===== config.mk =====
export PLATFORM = asap7
export DESIGN_NAME = uart_frame_ctrl_flat
export DESIGN_NICKNAME = d
export VERILOG_FILES = /design/src/rtl/uart_frame_ctrl_if.sv /design/src/rtl/uart_frame_ctrl.sv /design/src/flat_wrapper.sv
export SDC_FILE = /design/constraint.sdc
export NUM_CORES = 1
export LEC_CHECK = 0
export BUFFER_PORTS_ARGS = -buffer_cell BUFx2_ASAP7_75t_R
export CORE_ASPECT_RATIO = 1.1
export CORE_MARGIN = 1
export CORE_UTILIZATION = 28
export CORNER = WC
export DETAILED_ROUTE_END_ITERATION = 7
export GPL_TIMING_DRIVEN = 0
export PLACE_DENSITY = 0.52
export SKIP_CTS_REPAIR_TIMING = 1
export SYNTH_ARGS = -nofsm -noshare
export SYNTH_HDL_FRONTEND = slang
export SYNTH_SLANG_ARGS = --single-unit

===== constraint.sdc =====
# times in ps, capacitances in fF
create_clock -name clk -period 710 [get_ports clk]
set_input_delay 106.5 -clock clk [delete_from_list [all_inputs] [get_ports clk]]
set_output_delay 106.5 -clock clk [all_outputs]
set_load 2 [all_outputs]

===== src/rtl/uart_frame_ctrl_if.sv =====
// Byte-stream and frame-buffer signals between the UART receive path, the frame controller and its consumer.
// The master drives the receive strobes, read address and ack. The slave is the frame controller.
interface uart_frame_ctrl_if #(
  parameter int MAX_LEN = 16
);
  localparam int LW = $clog2(MAX_LEN + 1);
  localparam int AW = $clog2(MAX_LEN);

  logic          rx_valid;
  logic [7:0]    rx_data;
  logic          rx_ferr;
  logic          frm_valid;
  logic [LW-1:0] frm_len;
  logic [AW-1:0] rd_addr;
  logic [7:0]    rd_data;
  logic          frm_ack;
  logic          err_pulse;
  logic [2:0]    err_code;
  logic          busy;

  modport master (
    output rx_valid, rx_data, rx_ferr, rd_addr, frm_ack,
    input  frm_valid, frm_len, rd_data, err_pulse, err_code, busy
  );

  modport slave (
    input  rx_valid, rx_data, rx_ferr, rd_addr, frm_ack,
    output frm_valid, frm_len, rd_data, err_pulse, err_code, busy
  );
endinterface


===== src/rtl/uart_frame_ctrl.sv =====
// Assembles SYNC/LEN/payload/CHK byte frames into a held buffer. Status appears 1 clk after the strobing byte, and rd_data has 1 clk latency.
// There is no backpressure on rx: bytes that arrive while a frame is held are dropped with an overrun error until frm_ack.
module uart_frame_ctrl #(
  parameter int         MAX_LEN   = 16,
  parameter logic [7:0] SYNC_BYTE = 8'hA5,
  parameter int         TIMEOUT   = 4096
) (
  input  logic              clk,
  input  logic              reset,
  uart_frame_ctrl_if.slave  bus
);
  localparam int LW = $clog2(MAX_LEN + 1);
  localparam int AW = $clog2(MAX_LEN);
  localparam int TW = $clog2(TIMEOUT + 1);

  localparam logic [2:0] S_IDLE = 3'd0;
  localparam logic [2:0] S_LEN  = 3'd1;
  localparam logic [2:0] S_DATA = 3'd2;
  localparam logic [2:0] S_CHK  = 3'd3;
  localparam logic [2:0] S_HOLD = 3'd4;

  localparam logic [2:0] E_LEN = 3'd1;
  localparam logic [2:0] E_CHK = 3'd2;
  localparam logic [2:0] E_FRM = 3'd3;
  localparam logic [2:0] E_TMO = 3'd4;
  localparam logic [2:0] E_OVR = 3'd5;

  localparam logic [TW-1:0] TMO_LAST = TW'(TIMEOUT - 1);
  localparam logic [7:0]    LEN_MAX8 = 8'(MAX_LEN);

  logic [2:0]    state;
  logic [LW-1:0] len;
  logic [AW-1:0] idx;
  logic [7:0]    chk;
  logic [TW-1:0] tcnt;
  logic [7:0]    buffer [MAX_LEN];
  logic          in_frame;
  logic          buf_we;

  assign in_frame = (state == S_LEN) || (state == S_DATA) || (state == S_CHK);
  assign buf_we   = (state == S_DATA) && bus.rx_valid && !bus.rx_ferr;
  assign bus.busy = (state != S_IDLE);

  // The buffer has no reset so it can map onto plain RAM. Writes happen only in DATA, which keeps it frozen in HOLD.
  always_ff @(posedge clk) begin
    if (buf_we) buffer[idx] <= bus.rx_data;
  end

  always_ff @(posedge clk) begin
    if (reset) bus.rd_data <= 8'h00;
    else       bus.rd_data <= buffer[bus.rd_addr];
  end

  always_ff @(posedge clk) begin
    if (reset) begin
      state         <= S_IDLE;
      len           <= '0;
      idx           <= '0;
      chk           <= 8'h00;
      tcnt          <= '0;
      bus.frm_valid <= 1'b0;
      bus.frm_len   <= '0;
      bus.err_pulse <= 1'b0;
      bus.err_code  <= 3'd0;
    end else begin
      bus.err_pulse <= 1'b0;

      if (!in_frame || bus.rx_valid) tcnt <= '0;
      else                           tcnt <= tcnt + 1'b1;

      case (state)
        S_IDLE: begin
          if (bus.rx_valid && !bus.rx_ferr && bus.rx_data == SYNC_BYTE)
            state <= S_LEN;
        end

        S_LEN, S_DATA, S_CHK: begin
          // A framing error wins over any content check on the same byte.
          if (bus.rx_valid && bus.rx_ferr) begin
            bus.err_pulse <= 1'b1;
            bus.err_code  <= E_FRM;
            state         <= S_IDLE;
          end else if (!bus.rx_valid && tcnt == TMO_LAST) begin
            bus.err_pulse <= 1'b1;
            bus.err_code  <= E_TMO;
            state         <= S_IDLE;
          end else if (bus.rx_valid) begin
            if (state == S_LEN) begin
              if (bus.rx_data == 8'h00 || bus.rx_data > LEN_MAX8) begin
                bus.err_pulse <= 1'b1;
                bus.err_code  <= E_LEN;
                state         <= S_IDLE;
              end else begin
                len   <= bus.rx_data[LW-1:0];
                chk   <= bus.rx_data;
                idx   <= '0;
                state <= S_DATA;
              end
            end else if (state == S_DATA) begin
              chk <= chk ^ bus.rx_data;
              idx <= idx + 1'b1;
              if (LW'(idx) == len - 1'b1) state <= S_CHK;
            end else begin
              if (bus.rx_data == chk) begin
                bus.frm_valid <= 1'b1;
                bus.frm_len   <= len;
                state         <= S_HOLD;
              end else begin
                bus.err_pulse <= 1'b1;
                bus.err_code  <= E_CHK;
                state         <= S_IDLE;
              end
            end
          end
        end

        S_HOLD: begin
          if (bus.rx_valid) begin
            bus.err_pulse <= 1'b1;
            bus.err_code  <= E_OVR;
          end
          if (bus.frm_ack) begin
            bus.frm_valid <= 1'b0;
            state         <= S_IDLE;
          end
        end

        default: state <= S_IDLE;
      endcase
    end
  end
endmodule


===== src/flat_wrapper.sv =====
// flat-port wrapper written by rule: the top's interface ports become plain ports
module uart_frame_ctrl_flat 
#(
  parameter int         MAX_LEN   = 16,
  parameter logic [7:0] SYNC_BYTE = 8'hA5,
  parameter int         TIMEOUT   = 4096
)
  (clk, reset, bus_rx_valid, bus_rx_data, bus_rx_ferr, bus_rd_addr, bus_frm_ack, bus_frm_valid, bus_frm_len, bus_rd_data, bus_err_pulse, bus_err_code, bus_busy);
  uart_frame_ctrl_if #(.MAX_LEN(MAX_LEN)) bus_i ();
  input  logic clk;
  input  logic reset;
  input wire logic [$bits(bus_i.rx_valid)-1:0] bus_rx_valid;
  input wire logic [$bits(bus_i.rx_data)-1:0] bus_rx_data;
  input wire logic [$bits(bus_i.rx_ferr)-1:0] bus_rx_ferr;
  input wire logic [$bits(bus_i.rd_addr)-1:0] bus_rd_addr;
  input wire logic [$bits(bus_i.frm_ack)-1:0] bus_frm_ack;
  output wire logic [$bits(bus_i.frm_valid)-1:0] bus_frm_valid;
  output wire logic [$bits(bus_i.frm_len)-1:0] bus_frm_len;
  output wire logic [$bits(bus_i.rd_data)-1:0] bus_rd_data;
  output wire logic [$bits(bus_i.err_pulse)-1:0] bus_err_pulse;
  output wire logic [$bits(bus_i.err_code)-1:0] bus_err_code;
  output wire logic [$bits(bus_i.busy)-1:0] bus_busy;
  assign bus_i.rx_valid = bus_rx_valid;
  assign bus_i.rx_data = bus_rx_data;
  assign bus_i.rx_ferr = bus_rx_ferr;
  assign bus_i.rd_addr = bus_rd_addr;
  assign bus_i.frm_ack = bus_frm_ack;
  assign bus_frm_valid = bus_i.frm_valid;
  assign bus_frm_len = bus_i.frm_len;
  assign bus_rd_data = bus_i.rd_data;
  assign bus_err_pulse = bus_i.err_pulse;
  assign bus_err_code = bus_i.err_code;
  assign bus_busy = bus_i.busy;
  uart_frame_ctrl #(.MAX_LEN(MAX_LEN), .SYNC_BYTE(SYNC_BYTE), .TIMEOUT(TIMEOUT)) u_core (.clk(clk), .reset(reset), .bus(bus_i));
endmodule

### Yosys cells after proc, flatten, opt, wreduce, memory -nomap -nowiden

Memories as Yosys holds them, arrays and structs flattened. A register that Yosys moved wholly into a read port is not among the register bits.
Index checks and enable logic that the tools add are counted.

* memories: 1
* input bits: 17
* RAM bits: 128
* register bits after elaboration: 43

Memories
* u_core.buffer: words 16, bits a word 8, rd ports 1, clocked after Yosys merged registers in 1, write ports 1, RTL line uart_frame_ctrl.sv:36 `logic [7:0] buffer [MAX_LEN];`

* bitwise gates (word level): 6
* order comparisons: 1
* add/sub/neg operators: 3
* reduce and logical (&&, ||, !) cells: 26
* equal/unequal tests: 23
* mux-type cells: 45

Operator list (number)
* $mux 3: 17
* $mux 8: 3
* $reduce_and 6->1: 3
* $mux 1: 17
* $ne 2x2->1 const B: 8
* $add 13x1->13 const B: 1
* $eq 13x12->1 const B: 1
* $mux 4: 3
* $pmux 3 s3: 1
* $eq 8x8->1: 1
* $eq 8x8->1 const B: 1
* $gt 8x5->1 const B: 1
* $logic_not 8->1: 1
* $reduce_and 8->1: 1
* $xor 8x8->8: 1
* $reduce_and 7->1: 1
* $eq 3x2->1 const B: 2
* $logic_and 1x1->1: 6
* $ne 6x5->1 const B: 1
* $pmux 3 s2: 1
* $eq 4x5->1: 1
* $ne 5x2->1 const B: 1
* $ne 5x4->1 const B: 1
* $ne 5x5->1 const B: 1
* other kinds (17): 29

### Logic depth before layout (Yosys ltp)

Gate-level depths: netlist of run 1.

* word-level depth: 9
* mapped depth: 11

### Worst setup path before layout of run 1

Ideal clock, no wire load.

* kind: flip-flop to flip-flop
* start: reg u_core.tcnt[0]
* end: reg, netlist name u_core.bus.err_code[0]
* clock period less this slack: 525.8 ps
* cell stages (with the launch flop): 10
* required time: 683.1 ps
* slack: 184.2 ps
* setup time: 26.9 ps
* arrival: 498.9 ps
* cells stage by stage: DFFHQNx1 > OR5x1 > BUFx3 > OR5x1 > BUFx6f > NAND2x2 > AOI221x1 > NAND2x1 > OA211x2 > BUFx6f

* longest elaborated chain between the ends: 5
* elaborated cells on any way between the ends: 10

Ends and longest elaborated chain
* from (decl): RTL line uart_frame_ctrl.sv:35 `logic [TW-1:0] tcnt;`
* from (signal assigned): RTL line uart_frame_ctrl.sv:69 `else tcnt <= tcnt + 1'b1;`
* $eq 13x12->1 *: RTL line uart_frame_ctrl.sv:83 `end else if (!bus.rx_valid && tcnt == TMO_LAST) begin`
* $logic_and 1x1->1 *: RTL line uart_frame_ctrl.sv:83
* $mux 3: RTL line uart_frame_ctrl.sv:83
* $mux 3: RTL line uart_frame_ctrl.sv:79 `if (bus.rx_valid && bus.rx_ferr) begin`
* $pmux 3 s2: RTL line uart_frame_ctrl.sv:71 `case (state)`

Every way passes the cells marked *; elsewhere a longest branch is shown, timed or not.
A chain may end at the register's enable or synchronous reset.

### Worst setup path in the final report of run 1

* start: reg u_core.tcnt[0]
* end: reg, netlist name u_core.bus.err_code[0]

* longest elaborated chain between the ends: 5
* elaborated cells on any way between the ends: 10

Ends and longest elaborated chain (RTL line)
* $eq 13x12->1 *: uart_frame_ctrl.sv:83
* $logic_and 1x1->1 *: uart_frame_ctrl.sv:83
* $mux 3: uart_frame_ctrl.sv:83
* $mux 3: uart_frame_ctrl.sv:79
* $pmux 3 s2: uart_frame_ctrl.sv:71

Marked as above.

==> results of run 1 <==
==> sequential cells by signal, indices dropped and copies added (netlist names) <==
name,cells
u_core.buffer,128
u_core.bus.err_code,3
u_core.bus.err_pulse,1
u_core.bus.frm_len,5
u_core.bus.frm_valid,1
u_core.bus.rd_data,8
u_core.chk,8
u_core.idx,4
u_core.len,5
u_core.state,3
u_core.tcnt,13
==> final timing paths <==
kind	end	slack, ps
worst max-delay path	u_core.bus.err_code[0]	155
worst min-delay path	u_core.bus.frm_valid	38
worst max register to register	u_core.bus.err_code[0]	155
worst min register to register	u_core.buffer[14][2]	97
==> where the power goes <==
| part | internal [mW] | switching, mW |
|---|---|---|
| sequential | 0.255 | 0.00725 |
| clock | 0.199 | 0.102 |
| combinational | 0.0420 | 0.0473 |
==> worst max-delay path: stages (launching register included) <==
cell	delay (ps)
DFFHQNx1	105
OR5x1	71
BUFx3	40
OR5x1	75
BUFx6f	36
NAND2x2	21
AOI221x1	77
NAND2x1	33
OA211x2	46
BUFx6f	25
==> stage by stage <==
stage	instances	cell area (um^2)	utilization	hold WS [ps]	power [mW]
4_1_cts	1253	144	0.320	35.8	0.657
3_3_place_gp	1221	135	0.300	96.7	0.361
2_1_floorplan	1024	128	-	93.7	0.343
3_5_place_dp	1221	135	0.300	96.8	0.361
6_report	1253	144	0.320	37.9	0.654
5_1_grt	1253	144	0.320	37.4	0.669
==> layout make-up <==
type | instances | area, um^2
Clock inverter | 4 | 0.394
Tap cell | 164 | 4.78
Fill cell | 2121 | 307
Clock buffer | 28 | 8.28
Buffer | 103 | 8.11
Timing Repair Buffer | 33 | 2.41
Multi-Input combinational cell | 676 | 65.0
Sequential cell | 179 | 52.2
Inverter | 66 | 2.89
==> cells in the mapped netlist, drive strengths merged <==
cell type / instances
DFFHQN: 179
AO21: 163
NOR2: 118
BUF: 103
NAND2: 76
INV: 66
AND2: 61
OA21: 56
AND3: 47
OA211: 40
OAI21: 37
OR3: 15
XNOR2: 12
AO32: 9
OR4: 7
OR2: 6
AOI21: 5
AND5: 4
NAND3: 4
XOR2: 4
AND4: 3
OR5: 3
AO221: 2
AO22: 1
AOI221: 1
NOR3: 1
OA221: 1
==> routing by layer <==
| metal | GRT usage | share of wire |
|---|---|---|
| M2 | 0.160 | 0.45 |
| M3 | 0.138 | 0.49 |
| M4 | 0.0180 | 0.043 |
| M5 | 0.0142 | 0.015 |
| M6 | 0 | 0 |
| M7 | 0 | 0 |
==> logic make-up (layout without fill, tap and decap cells) <==
logic type / count (synthesis) / count (layout)
DFF: 179 / 179
and+or+nand+nor: 345 / 345
buffers and inverters: 169 / 234
AOI/OAI and AO/OA: 315 / 315
xor gates and xnor gates: 16 / 16
==> flow_metrics.py, run 1 <==
metrics = {
    "critical_path": {
        "worstSetupEndpointType": "flip-flop",
        "cp.arrival_ps": 649,
        "r2r_cells": 9,
        "required_ps": 804,
        "startpoint": "u_core.tcnt[0]",
        "path_class": "flip-flop to flip-flop",
        "crit_fanout": 8,
        "r2r_start": "u_core.tcnt[0]",
        "start_kind": "flip-flop",
    },
    "place": {
        "dp_slack_ps": 128,
        "gp_congestion": 0.570,
        "portBuffers": 33,
        "hpwl_um": 2210,
    },
    "logic_synthesis": {
        "synth.cell_area_um2": 128,
        "synth-xor-area-share": 0.0200,
        "syn_nets": 1041,
        "yosysWarnings": 1,
        "yosys.area_share.simple": 0.242,
        "synth-adder-area-share": 0,
        "synth_comb_area_leader": "compound AO/OA/AOI/OAI gates",
        "synth_area_leaders": "DFFHQNx1 (41%), AO21x1 (11%), NOR2x1 (8.1%), NAND2x1 (5.1%), BUFx2 (4.5%)",
        "synth.largest_area_cell": "DFFHQNx1",
        "ys_seq_elements": 179,
        "ys_types": 33,
        "seq_area_frac_synth": 0.407,
        "synth_compound_area_frac": 0.245,
        "synth.top_cell.area_share": 0.407,
        "synth_area_per_cell_um2": 0.125,
        "postSynthCellCount": 1024,
    },
    "clock_network": {
        "clk_transition_reported_paths_ps": 23,
        "cts_buffers": 17,
        "cts_root_buf": "BUFx8",
        "clk_latency_ps": 117,
        "cts-htree-levels": 4,
        "cts_num_sinks": 179,
        "cts_buffer_depth": 2,
        "cts_tree": "built",
    },
    "die": {
        "dieArea_um2": 548,
        "die_h_um": 24.4,
        "start_util": 0.284,
        "core_area_um2": 451,
        "die_w_um": 22.4,
        "placementRows": 82,
        "ios": 36,
    },
    "final_layout": {
        "n_antenna_cell": 0,
        "layout_commonest_cell": "DFFHQNx1",
        "area_growth_pct": 12.4,
        "final_cell_mix": "DFFHQNx1 (179), AO21x1 (163), NOR2x1 (118)",
        "drive_gt1_frac": 0.321,
        "final_nets": 1093,
    },
    "sta": {
        "tns_ps": 0,
        "slew_headroom": 0.562,
        "post-route-min-period_ps": 555,
        "finClkSkew_ps": 10.2,
        "hold_violations": 0,
        "finalSetupViolations": 0,
        "maxSlewViolCount": 0,
        "worst_pin_slew_ps": 140,
        "final.setup.worst_slack_ps": 155,
        "max_freq_mhz": 1800,
        "finalCritPeriodShare": 0.782,
        "rsz0062_at_grt": "false",
    },
    "min_path": {
        "hold_path.class": "input port to flip-flop",
        "min-delay-start": "bus_frm_ack",
        "holdPathStages": 3,
    },
    "routing": {
        "wl_m3_um": 1520,
        "vias": 8800,
        "drt-wirelength-per-cell_um": 2.45,
        "drt-m2-wl_um": 1370,
        "initialDrtViolationCount": 189,
        "drc": 0,
        "ant_nets": 0,
        "route.m4.wl_um": 133,
        "drtPass1Iterations": 4,
        "drt_wl_total_um": 3070,
        "viasPerCell": 7.02,
    },
    "power": {
        "p_per_area_nw_per_um2": 4540,
        "p_leak_nw": 1970,
        "vdd_drop_max_mv": 2.22,
    },
    "status": {
        "status": "completed",
    },
    "grt": {
        "grt_max_degree": 17,
        "grtUsageTotal": 0.0681,
        "grt_first_pass_wirelength_um": 4530,
        "overflow": 0,
        "grt_pass1_vias": 7910,
    },
    "run": {
        "drv_cap": 0,
    },
}
(Power assumes the default switching activity.)
==> run 2: changes to the inputs <==
Settings changed: ABC_AREA set to 1.
Clock period 710 ps to 550 ps, I/O delays scaled along.
==> run 2 against run 1 <==
Compared with the run above: combinational power decreased by 26%; area after synthesis increased by 1.8%; largest cell class unchanged; maximum frequency increased by 13%; synthesized cell count increased by 0.98%.
==> flow_metrics.py, run 2 <==
metrics = {
    "routing": {
        "drc": 0,
        "vias": 8724,
        "drtPass1Iterations": 3,
        "drt-wirelength-per-cell_um": 2.34,
        "drt_wl_total_um": 2950,
        "initialDrtViolationCount": 108,
        "ant_nets": 0,
        "viasPerCell": 6.91,
    },
    "final_layout": {
        "n_antenna_cell": 0,
        "seq_area_um2": 52.2,
        "top_regs": "u_core.buffer (128), u_core.tcnt (13)",
        "final.fill_count": 2095,
        "multi_input_area_um2": 68.2,
        "finalNonFillerCells": 1262,
        "layout_commonest_cell": "AO21x1",
        "final_cell_mix": "AO21x1 (309), DFFHQNx1 (179), NOR2x1 (169)",
        "largest-register": "u_core.buffer",
        "drive_gt1_frac": 0.187,
        "largest_register_ff_count": 128,
        "final_area_um2": 146,
        "area_growth_pct": 12.1,
        "final_nets": 1100,
    },
    "power": {
        "vdd_drop_max_mv": 2.12,
        "p_leak_nw": 1860,
        "p_per_area_nw_per_um2": 5280,
    },
    "logic_synthesis": {
        "ys.flop_type": "DFFHQNx1",
        "synth_commonest_cells": "AO21x1 (309), DFFHQNx1 (179), NOR2x1 (169)",
        "synth_area_leaders": "DFFHQNx1 (40%), AO21x1 (21%), NOR2x1 (11%), AOI21x1 (4.6%), NAND2x1 (3.1%)",
        "yosysWarnings": 1,
        "synth.cell_area_um2": 131,
        "synth.most_common_cell": "AO21x1",
        "synth_area_per_cell_um2": 0.126,
        "synth.largest_area_cell": "DFFHQNx1",
        "synth.top_cell.area_share": 0.400,
        "ys_seq_elements": 179,
        "seq_area_frac_synth": 0.400,
        "syn_nets": 1051,
        "ys_types": 34,
        "postSynthCellCount": 1034,
        "postSynth.asyncResetShare": 0,
    },
    "sta": {
        "finalCritPeriodShare": 0.895,
        "finalSetupViolations": 0,
        "worst_pin_slew_ps": 132,
        "hold_violations": 0,
        "rsz0062_at_grt": "false",
        "maxSlewViolCount": 0,
        "slew_headroom": 0.588,
        "max_freq_mhz": 2030,
        "finClkSkew_ps": 8.87,
        "post-route-min-period_ps": 492,
        "tns_ps": 0,
    },
    "clock_network": {
        "cts_num_sinks": 179,
        "cts-htree-levels": 4,
        "cts_buffers": 17,
        "clk_latency_ps": 115,
        "cts_root_buf": "BUFx8",
        "clk_transition_reported_paths_ps": 21,
        "cts_tree": "built",
        "cts_buffer_depth": 2,
    },
    "critical_path": {
        "regToRegSetupSlack_ps": 58,
        "crit_fanout": 10,
        "required_ps": 655,
        "worstSetupEndpointType": "flip-flop",
        "start_kind": "flip-flop",
        "cp.arrival_ps": 598,
        "path_class": "flip-flop to flip-flop",
    },
    "place": {
        "gp_congestion": 0.558,
        "portBuffers": 30,
        "hpwl_um": 2130,
        "postPlaceCellArea_um2": 138,
        "dp_cells": 1230,
    },
    "die": {
        "placementRows": 83,
        "dieArea_um2": 557,
        "start_util": 0.284,
        "die_w_um": 22.6,
        "core_area_um2": 460,
        "die_h_um": 24.6,
        "ios": 36,
    },
    "grt": {
        "grt_pass1_vias": 7793,
        "grtUsageTotal": 0.0644,
        "grt_max_degree": 17,
        "overflow": 0,
        "grt_first_pass_wirelength_um": 4420,
    },
    "run": {
        "drv_cap": 0,
    },
    "min_path": {
        "hold_path.class": "input port to flip-flop",
    },
    "status": {
        "status": "completed",
    },
}
-- run 2: cell count changes after synthesis, sizes merged, moves of 28 or more --
cell / before / now
AO21: 163 / 317
NOR2: 118 / 179
AOI21: 5 / 52
AND2: 61 / 15
OA21: 56 / 11
OA211: 40 / 1
BUF: 103 / 74
NAND2: 76 / 48
-- run 2: stage by stage --
step,worst slack (ps),util,hold WS (ps),total power [mW]
final,57.7,0.318,10.1,0.772
after global routing,39.2,0.318,10.4,0.790
after CTS,59.8,0.318,5.52,0.777
after detailed placement,55.7,0.299,78.0,0.389
after global placement,56.3,0.299,78.3,0.389
after floorplan,104,-,75.6,0.375
-- run 2: layout make-up --
| type | count | share of cell area |
|---|---|---|
| plain buffers | 74 | 0.0475 |
| flip-flops and latches | 179 | 0.357 |
| multi-input cells | 713 | 0.466 |
| inverters | 68 | 0.0212 |
| repair buffers | 30 | 0.0149 |
| clock buffers | 28 | 0.0576 |
| clock inverters | 4 | 0.00269 |
| well taps | 166 | 0.0331 |
-- run 2: worst paths after layout --
kind / start / endpoint / cells after the start
worst max-delay path: u_core.state[1] / u_core.buffer[6][7] / 9
worst min-delay path: bus_frm_ack / u_core.bus.frm_valid / 3
worst max register to register: u_core.state[1] / u_core.buffer[6][7] / 9
worst min register to register: u_core.bus.frm_valid / u_core.bus.frm_valid / 1
-- run 2: worst max-delay path, stage by stage (launching register included) --
cell and delay, ps:
DFFHQNx1 106, INVx3 25, AND3x4 51, AND2x4 37, INVx2 12, OR3x4 89
NOR2x2 54, BUFx12f 44, NOR2x1 15, AO21x2 39
-- run 2: metal layers --
layer / part of all wire / wire length (um) / up-vias / track usage
M4: 0.050 / 148 / 29 / 0.0148
M6: 0 / 0 / 0 / 0
M5: 0.013 / 39 / 0 / 0.0132
M3: 0.47 / 1390 / 293 / 0.123
M7: 0 / 0 / - / 0
M1: - / - / 3538 / -
M2: 0.47 / 1380 / 4864 / 0.163
-- run 2: cells by family (layout without fill, tap and decap cells) --
kind of cell              count (synthesis)  in the layout  synth area share
AOI/OAI and AO/OA                       404            404             0.291
and+or+nand+nor                         298            298             0.219
DFF                                     179            179             0.400
buffers and inverters                   142            204            0.0771
xor gates and xnor gates                 11             11            0.0135
-- run 2: report_power, final --
part / internal (mW) / total, mW / switching (mW)
Clock: 0.262 / 0.393 / 0.131
Combinational: 0.0281 / 0.0667 / 0.0376
Sequential: 0.309 / 0.313 / 0.00312
Total: 0.599 / 0.772 / 0.171
==> run 3: changes to the inputs <==
Settings changed: PLACE_DENSITY 0.52 to unset.
Clock period 550 ps to 485 ps, I/O delays scaled along.
==> run 3 against run 2 <==
Compared with the run above: total power increased by 9.3%; critical path type unchanged; the run now ends with setup timing unresolved; first-iteration DRC count up 78%; largest cell class unchanged; final cell count up 2.1%.
==> flow_metrics.py, run 3 (synthesis gave the netlist of run 2 again) <==
metrics = {
    "sta": {
        "slew_headroom": 0.586,
        "rsz0062_at_grt": "true",
        "whs_ps": 8.98,
        "worst_pin_slew_ps": 132,
        "finalSetupViolations": 13,
        "finClkSkew_ps": 9.96,
        "hold_violations": 0,
        "max_freq_mhz": 2020,
        "final.setup.worst_slack_ps": -10.5,
        "finalCritPeriodShare": 1.02,
        "post-route-min-period_ps": 496,
        "tns_ps": -64.7,
        "maxSlewViolCount": 0,
    },
    "run": {
        "drv_cap": 0,
    },
    "critical_path": {
        "crit_fanout": 10,
        "worst_path_most_repeated_cell": "NOR2x1",
        "worstSetupEndpointType": "flip-flop",
        "start_kind": "flip-flop",
        "path_buf_inv": 2,
        "worstPathCellList": "INVx3 > AND3x4 > AND2x4 > NAND2x1 > NOR2x1 > BUFx3 > NOR2x1 > AO21x1",
        "cp.arrival_ps": 587,
        "critPathMaxStageDelay_ps": 105,
        "cpLargestDelayFamily": "simple AND/OR/NAND/NOR gates",
        "required_ps": 576,
        "cp_slowest_cell": "DFFHQNx1",
        "path_class": "flip-flop to flip-flop",
    },
    "routing": {
        "drtPass1Iterations": 3,
        "drc": 0,
        "drt-wirelength-per-cell_um": 2.25,
        "ant_nets": 0,
        "viasPerCell": 6.93,
        "drt_wl_total_um": 2900,
        "initialDrtViolationCount": 192,
        "vias": 8929,
    },
    "power": {
        "p_switching_uw": 218,
        "switching_share": 0.258,
        "p_per_area_nw_per_um2": 5660,
        "clock_power_share": 0.490,
        "pwr-share-seq": 0.419,
        "internal-power_uw": 625,
        "pwr-share-comb": 0.091,
        "vdd_drop_max_mv": 2.79,
        "p_leak_nw": 1900,
        "finalPower_uw": 844,
    },
    "grt": {
        "grtUsageTotal": 0.0629,
        "busiest_layer": "M2",
        "gr-usage-m3": 0.126,
        "grt_max_degree": 20,
        "m4_usage": 0.0162,
        "grt_pass1_vias": 8176,
        "grt_util_m2": 0.152,
        "grt_first_pass_wirelength_um": 4400,
        "overflow": 0,
    },
    "die": {
        "die_h_um": 24.6,
        "die_w_um": 22.6,
        "core_area_um2": 460,
        "ios": 36,
        "placementRows": 83,
        "dieArea_um2": 557,
        "start_util": 0.284,
    },
    "final_layout": {
        "final.fill_count": 2065,
        "largest-register": "u_core.buffer",
        "top_regs": "u_core.buffer (128), u_core.tcnt (13)",
        "seq_area_um2": 52.2,
        "final_cell_mix": "AO21x1 (309), DFFHQNx1 (179), NOR2x1 (168)",
        "layout_commonest_cell": "AO21x1",
        "n_antenna_cell": 0,
        "multi_input_area_um2": 68.3,
        "area_growth_pct": 14.4,
        "largest_register_ff_count": 128,
        "final_nets": 1126,
        "drive_gt1_frac": 0.207,
    },
    "place": {
        "hpwl_um": 2070,
        "portBuffers": 30,
        "gp_congestion": 0.556,
    },
    "status": {
        "violations": "setup timing",
        "status": "complete, but fails checks",
    },
    "clock_network": {
        "clk_latency_ps": 116,
        "cts_root_buf": "BUFx8",
        "cts_num_sinks": 179,
        "cts_buffer_depth": 2,
        "cts-htree-levels": 4,
        "clk_transition_reported_paths_ps": 22,
        "cts_buffers": 17,
        "cts_tree": "built",
    },
    "min_path": {
        "hold_path.class": "input port to flip-flop",
    },
}
## run 3: final cells by class
cell class / instances / area share
Buffer: 74 / 0.0470
Clock buffer: 20 / 0.0428
Clock inverter: 12 / 0.0218
Inverter: 68 / 0.0210
Multi-Input combinational cell: 713 / 0.458
Sequential cell: 179 / 0.350
Tap cell: 166 / 0.0324
Timing Repair Buffer: 56 / 0.0279
## run 3: path summary, 6_finish.rpt
path                             start                   end  slack, ps  cells after the start
setup / recovery       u_core.state[1]   u_core.buffer[3][7]        -11                      8
hold / removal            bus_rx_valid        u_core.tcnt[0]          9                      3
setup reg to reg       u_core.state[1]   u_core.buffer[3][7]        -11                      8
hold reg to reg   u_core.bus.frm_valid  u_core.bus.frm_valid         79                      1
## run 3: through the flow
step	cells	area (um^2)	utilization	setup slack (ps)
after global placement	1230	138	0.299	-0.504
after CTS	1262	147	0.320	-12.6
after detailed placement	1230	138	0.299	-2.19
after global routing	1288	149	0.325	-22.8
final	1288	149	0.325	-10.5
after floorplan	1034	131	-	39.4
## run 3: per-layer routing
layer | share of wire | routed length [um] | vias to the layer above
M3 | 0.49 | 1420 | 367
M1 | - | - | 3591
M7 | 0 | 0 | -
M5 | 0.011 | 33 | 0
M4 | 0.070 | 204 | 19
M2 | 0.43 | 1240 | 4952
M6 | 0 | 0 | 0
## run 3: tightest hold or removal path, stage by stage
cell	delay (ps)
BUFx6f	20
NOR2x1	24
AND3x1	28
## run 3: power by group through the flow
| stage | sequential (mW) | combinational (mW) | clock [mW] |
|---|---|---|---|
| global placement | 0.365 | 0.0750 | 0 |
| global route | 0.354 | 0.0800 | 0.429 |
| floorplan | 0.365 | 0.0600 | 0 |
| CTS | 0.354 | 0.0753 | 0.417 |
| finish | 0.354 | 0.0765 | 0.414 |
| detailed placement | 0.365 | 0.0750 | 0 |
